[config.mk]
export PLATFORM = asap7
export DESIGN_NAME = state_loader
export DESIGN_NICKNAME = d
export VERILOG_FILES = /design/src/rtl/state_loader.sv
export SDC_FILE = /design/constraint.sdc
export NUM_CORES = 2
export LEC_CHECK = 0
export ABC_AREA = 1
export BUFFER_PORTS_ARGS = -buffer_cell BUFx3_ASAP7_75t_R
export CORE_AREA = 1 1 55.9 56.1
export CORNER = WC
export CTS_CLUSTER_DIAMETER = 25
export DETAILED_ROUTE_END_ITERATION = 8
export DIE_AREA = 0 0 56.9 57.1
export SETUP_SLACK_MARGIN = 15.0
export SLEW_MARGIN = 20
export SYNTH_ARGS = -nofsm -noshare
export SYNTH_HDL_FRONTEND = slang
export SYNTH_SLANG_ARGS = --single-unit
[constraint.sdc]
# times in ps, capacitances in fF
create_clock -name clk -period 10430 [get_ports clk]
set_input_delay 521.5 -clock clk [delete_from_list [all_inputs] [get_ports clk]]
set_output_delay 521.5 -clock clk [all_outputs]
set_load 5 [all_outputs]
[src/rtl/state_loader.sv]
// Collects a 5x5 block of 64-bit lanes (x-fastest) and hands it to the encoder with a start pulse.
// start_enc one cycle after the 25th accept; in_ready drops from launch until enc_ready is seen in WAIT.
module state_loader #(
    parameter int LANES  = 25,
    parameter int LANE_W = 64
) (
    input  logic              clk,
    input  logic              rst,
    input  logic              in_valid,
    input  logic [LANE_W-1:0] in_data,
    output logic              in_ready,
    input  logic [2:0]        rd_x,
    input  logic [2:0]        rd_y,
    output logic [LANE_W-1:0] rd_lane,
    output logic              start_enc,
    input  logic              enc_ready,
    output logic              busy,
    output logic [7:0]        blk_cnt
);
    localparam int CNT_W = $clog2(LANES);
    localparam logic [CNT_W-1:0] LAST = CNT_W'(LANES - 1);

    typedef enum logic [1:0] {IDLE, FILL, LAUNCH, WAIT} state_t;

    state_t            state_q, state_d;
    logic [CNT_W-1:0]  cnt_q, cnt_d;
    logic [7:0]        blk_cnt_q, blk_cnt_d;
    logic [LANE_W-1:0] lane_q [LANES];
    logic [LANE_W-1:0] lane_d [LANES];
    logic              accept;
    logic [CNT_W-1:0]  wr_idx;
    logic [CNT_W-1:0]  rd_idx;

    always_comb begin
        state_d   = state_q;
        cnt_d     = cnt_q;
        blk_cnt_d = blk_cnt_q;
        lane_d    = lane_q;
        in_ready  = (state_q == IDLE) || (state_q == FILL);
        accept    = in_valid && in_ready;
        // IDLE always starts a fresh block at index 0
        wr_idx    = (state_q == IDLE) ? '0 : cnt_q;

        if (accept) begin
            lane_d[wr_idx] = in_data;
        end

        case (state_q)
            IDLE: begin
                if (accept) begin
                    state_d = FILL;
                    cnt_d   = CNT_W'(1);
                end
            end
            FILL: begin
                if (accept) begin
                    if (cnt_q == LAST) begin
                        state_d = LAUNCH;
                        cnt_d   = '0;
                    end else begin
                        cnt_d = cnt_q + CNT_W'(1);
                    end
                end
            end
            LAUNCH: begin
                state_d   = WAIT;
                blk_cnt_d = blk_cnt_q + 8'd1;
            end
            WAIT: begin
                if (enc_ready) begin
                    state_d = IDLE;
                end
            end
            default: state_d = IDLE;
        endcase
    end

    always_ff @(posedge clk or posedge rst) begin
        if (rst) begin
            state_q   <= IDLE;
            cnt_q     <= '0;
            blk_cnt_q <= '0;
            for (int i = 0; i < LANES; i++) begin
                lane_q[i] <= '0;
            end
        end else begin
            state_q   <= state_d;
            cnt_q     <= cnt_d;
            blk_cnt_q <= blk_cnt_d;
            lane_q    <= lane_d;
        end
    end

    // rd_idx is only meaningful when both coordinates are inside the 5x5 grid
    assign rd_idx    = CNT_W'(rd_x) + CNT_W'(rd_y) * CNT_W'(5);
    assign rd_lane   = ((rd_x < 3'd5) && (rd_y < 3'd5)) ? lane_q[rd_idx] : '0;
    assign start_enc = (state_q == LAUNCH);
    assign busy      = (state_q != IDLE);
    assign blk_cnt   = blk_cnt_q;

endmodule

=== After elaboration in Yosys (flattened, before gate mapping) ===
Index checks and enable logic that the tools add are counted.

* RAM bits: 0
* Latch bits: 0
* Bits in registers: 1615
* Output and inout port bits: 75
* Memories kept: 0
* Memory bits (read-only): 0

* Bitwise logic cells: 2
* Magnitude comparators: 5
* Multiply operators: 1
* Muxes and demuxes: 17
* Add/sub/neg operators: 3
* Reduce and logical (&&, ||, !) cells: 9
* Equal/unequal tests: 8
* Shift-type cells: 0
* Div/mod/pow operators: 0

{| class="wikitable"
|+ Operator list
! operator !! count
|-
| bitwise mux 1600 bit || 1
|-
| binary-select mux 64 bit (select 5 bit) || 1
|-
| demux 64 bit (select 5 bit) || 1
|-
| two-way mux 64 bit || 4
|-
| two-way mux 5 bit || 4
|-
| greater-or-equal comparator 6 bit (second input constant) || 2
|-
| inverter 5 -> 6 bit || 2
|-
| one-hot mux 5 bit (2 select lines) || 1
|-
| adder 8 x 1 -> 8 bit (second input constant) || 1
|-
| two-way mux 2 bit || 4
|-
| one-hot mux 2 bit (4 select lines) || 1
|-
| < comparator 3 bit (second input constant) || 2
|-
| < comparator 6 x 1 -> 1 bit (second input constant) || 1
|-
| inequality test 2 bit (second input constant) || 3
|-
| adder 3 x 5 -> 5 bit || 1
|-
| adder 5 x 1 -> 5 bit (second input constant) || 1
|-
| == test 5 bit (second input constant) || 1
|-
| multiplier 3 x 3 -> 5 bit (second input constant) || 1
|-
| == test 2 bit (second input constant) || 2
|-
| AND reduction 4 bit || 1
|-
| nonzero test 2 bit || 2
|-
| logical AND 1 bit || 3
|-
| AND reduction 3 bit || 1
|-
| == test 2 x 1 -> 1 bit (second input constant) || 1
|-
| 3 further kinds || 3
|}

=== Depth between registers and ports, before layout ===
* Word-level depth: 8
* Mapped depth: 16

=== Worst setup path after synthesis ===
No wires, ideal clock.

* Path type: in2out
* From: in rd_y[0]
* To: out rd_lane[10]
* Data arrival time: 1194.2 ps
* Data required time: 9908.5 ps
* Stages: 16
* Slack: 8714.3 ps
* Path through: BUFx6f NAND2x1 BUFx2 INVx1 FAx1 INVx1 OAI21x1 INVx1 FAx1 INVx1 BUFx2 BUFx2 AOI21x1 NAND2x1 AOI21x1 NOR2x1

* Longest elaborated chain between the ends: 7
* Elaborated cells between the ends (all ways): 9
* Those cells by class: add/sub: 1; mul: 1; order compare: 1; mux: 4; bitwise: 1; reduce/logical: 1

{| class="wikitable"
|+ RTL lines
! element !! line !! RTL
|-
| start, declared || 13 || <nowiki>input logic [2:0] rd_y,</nowiki>
|-
| multiplier 3 x 3 -> 5 bit || 95 || <nowiki>assign rd_idx = CNT_W'(rd_x) + CNT_W'(rd_y) * CNT_W'(5);</nowiki>
|-
| adder 3 x 5 -> 5 bit || 95 ||
|-
| inverter 5 -> 6 bit (implied by the code) || 96 || <nowiki>assign rd_lane = ((rd_x < 3'd5) && (rd_y < 3'd5)) ? lane_q[rd_idx] : '0;</nowiki>
|-
| binary-select mux 64 bit (select 5 bit) || 96 ||
|-
| two-way mux 64 bit (implied by the code) (2 in series) || 96 ||
|-
| two-way mux 64 bit (*) || 96 ||
|-
| end, declared || 14 || <nowiki>output logic [LANE_W-1:0] rd_lane,</nowiki>
|}

Mark *: on every way between the ends. The rest lies on a longest branch, timed or not. The select of a mux whose other input is x is not followed.

=== Worst setup path after layout ===
* From: in rd_y[0]
* To: out rd_lane[30]

The elaborated chain is that of the path after synthesis.

==> impl_metrics.tcl <==
set metrics [dict create \
    outcome "complete, no violations" \
    maxSlewViolCount 0 \
    ys_types 32 \
    cpPeakStageDelay_ps 145 \
    diodes 0 \
    first_pass_iters 4 \
    r2r-start "state_q[0]$_DFFE_PP0P_" \
    clock_latency_ps 150 \
    cts_setup_buffers 0 \
    grt_pass1_vias 81000 \
    peakVddDrop_mv 0.159 \
    row_count 203 \
    hold_violations 0 \
    path_cells "BUFx3 > NAND2x1 > INVx1 > FAx1 > BUFx5 > INVx6 > BUFx5 > BUFx5 > BUFx5 > BUFx5 > AOI21x1 > NAND2x1 > NAND2x1 > NAND2x1 > AOI21x1 > OAI21x1 > NOR2x1 > BUFx3" \
    antenna_left 0 \
    netlist_area_um2 1350 \
    ios 149 \
    layout-drive-gt1-share_pct 18.5 \
    synth_comb_area_leader "compound AO/OA/AOI/OAI gates" \
    reg2reg_setup_slack_ps 9577 \
    drc 0 \
    hp-class "reg -> reg" \
    power.density_nw_per_um2 385 \
    cts_tree "built" \
    setup_tns_ps 0 \
    start_kind "primary input" \
    vias 93400 \
    drt-wirelength-per-cell_um 3.31 \
    yosys_warnings 1 \
    gp_congestion 0.563 \
    tightest_slew_ps 282 \
    cp.required_ps 9909 \
    avgViaCountPerCell 8.27 \
    synth_compound_area_share_pct 26.9 \
    period_minus_slack_ps 2439 \
    die_area_um2 3250 \
    h-tree-depth 3 \
    hold_buffers 0 \
    grtUsageTotal_pct 13.6 \
    nets 10700 \
    worstPathArrival_ps 1917 \
    wirelength_mm 37.4 \
    layout_commonest_cell "NAND2x1" \
    fmax_mhz 410 \
    rsz0062_at_grt "false" \
    min_delay_path_depth 2 \
    synth_xor_area_share_pct 0.155 \
    fin_hold_ws_ps 102 \
    r2r-end "lane_q[499]$_DFFE_PP0P_" \
    fp.dieH_um 57.1 \
    grt_max_degree 96 \
    fillerInstances 14900 \
    synthSimpleGateAreaFrac_pct 20.9 \
    cp_slowest_cell "BUFx5" \
    async_flop_share_pct 100 \
    final_cell_mix "NAND2x1 (2392), DFFASRHQNx1 (1615), TIEHIx1 (1615)" \
    ys_seq_area_share_pct 45.4 \
    die_w_um 56.9 \
    path_common_cell "BUFx5" \
    cp_max_fo 65 \
    drv_cap 0 \
    start_util_pct 44.9 \
    hp-start "lane_q[734]$_DFFE_PP0P_" \
    path_clk_slew_ps 23 \
    worstSetupPathType "in -> out" \
    cts_root_buf "BUFx16f" \
    synth_fa_ha_area_share_pct 0.0303 \
    setup_viol 0 \
    cts_sinks 1615 \
    cts-resized-gates 0 \
    cp-end-kind "output pin" \
    worstRegToRegCells 10 \
    syn_avg_cell_area_um2 0.144 \
    relSlewSlack_pct 11.8 \
    grt_overflow 0 \
    synth-main-ff-cell "DFFASRHQNx1" \
    grt_first_pass_wirelength_mm 53.9 \
    min_period_over_period_pct 23.4 \
    cts_buffer_depth 3 \
    syn_to_final_growth_pct 7.92 \
    hpwlAfterDp_mm 22.0 \
    ys_ff_latch 1615 \
    synthCells 9366 \
    clock_skew_ps 19.3 \
    p_leak_nw 14500 \
    numCtsBuffers 97 \
    hold_end "lane_q[734]$_DFFE_PP0P_" \
    drt_iter0_drc 1639 \
    io_buffers 148 \
    core_region_area_um2 3010 \
]
[where the power goes]
part           switching (mW)  leakage [nW]  internal (mW)
combinational          0.0933          8660         0.0857
clock                  0.0546          1170         0.0858
sequential             0.0315          4710          0.196
[final cells by class]
cell class / instances / area (µm²) / share of cell area [%]
well taps: 611 / 17.8 / 1.22
tie cells: 1615 / 70.6 / 4.85
multi-input cells: 6640 / 648 / 44.5
clock inverters: 34 / 4.05 / 0.278
flip-flops and latches: 1615 / 612 / 42.1
repair buffers: 399 / 43.0 / 2.95
clock buffers: 143 / 50.0 / 3.44
inverters: 228 / 10.4 / 0.714
[stage by stage]
| stage | util (%) | std cells | area [µm²] | total power [mW] | worst slack [ps] |
|---|---|---|---|---|---|
| after floorplan | - | 11000 | 1420 | 0.420 | 1911 |
| after global placement | 46.4 | 11100 | 1390 | 0.418 | 8017 |
| after detailed placement | 46.4 | 11100 | 1400 | 0.420 | 8034 |
| after CTS | 48.2 | 11300 | 1450 | 0.560 | 8033 |
| after global routing | 48.4 | 11300 | 1460 | 0.577 | 7957 |
| final | 48.4 | 11300 | 1460 | 0.561 | 7991 |
[logic make-up (layout without fill, tap and decap cells)]
family | after synthesis | after routing
compound gates | 3412 | 3412
xor+xnor | 13 | 13
fa+ha+maj | 2 | 2
buf+inv | 1110 | 804
flops | 1615 | 1615
other cells | 1 | 1615
simple gates | 3213 | 3213
[cell usage after synthesis, types with 13 or more instances]
master | count | area share, %
XOR2x2 | 13 | 0.15
AND2x2 | 133 | 0.86
BUFx12f | 23 | 0.45
DFFASRHQNx1 | 1615 | 45
BUFx2 | 513 | 2.8
AO21x1 | 581 | 3.8
OAI21x1 | 453 | 3.9
BUFx3 | 199 | 1.3
BUFx4 | 21 | 0.16
BUFx4f | 77 | 0.67
INVx1 | 221 | 0.72
AOI21x1 | 1156 | 10
NAND2x1 | 2392 | 16
NOR2x1 | 582 | 3.8
BUFx6f | 41 | 0.44
OR3x1 | 73 | 0.47
OA21x2 | 1219 | 9.2
[state kept, by name, summed over array words and instances, names as in the netlist]
name	cells
state_q	2
blk_cnt	8
cnt_q	5
lane_q	1600
[per-layer routing]
| metal | routed length (µm) | part of all wire, % | vias to the layer above | global-route usage [%] |
|---|---|---|---|---|
| M5 | 795 | 2.1 | 14 | 1.95 |
| M6 | 80 | 0.21 | 2 | 0.0587 |
| M7 | 1 | 0.0027 | - | 0 |
| M4 | 4130 | 11 | 377 | 3.23 |
| M3 | 18800 | 50 | 5937 | 28.5 |
| M2 | 13600 | 36 | 55600 | 32.7 |
| M1 | - | - | 31400 | - |
[worst max-delay path by stage]
| stage | from | to | slack, ps |
|---|---|---|---|
| after floorplan | rst | blk_cnt[0]$_DFFE_PP0P_ | 1911 |
| after global placement | rd_y[0] | rd_lane[36] | 8017 |
| after detailed placement | rd_y[0] | rd_lane[36] | 8034 |
| after CTS | rd_y[0] | rd_lane[36] | 8033 |
| after global routing | rd_y[0] | rd_lane[30] | 7957 |
| final | rd_y[0] | rd_lane[30] | 7991 |
[critical path: cells and delay by family]
family	cells	cell delay, ps
buffers and inverters	9	880
AOI/OAI and AO/OA	3	93
adders and majority gates	1	109
and+or+nand+nor	5	203
Note: power is estimated with default switching activity, not from simulation.
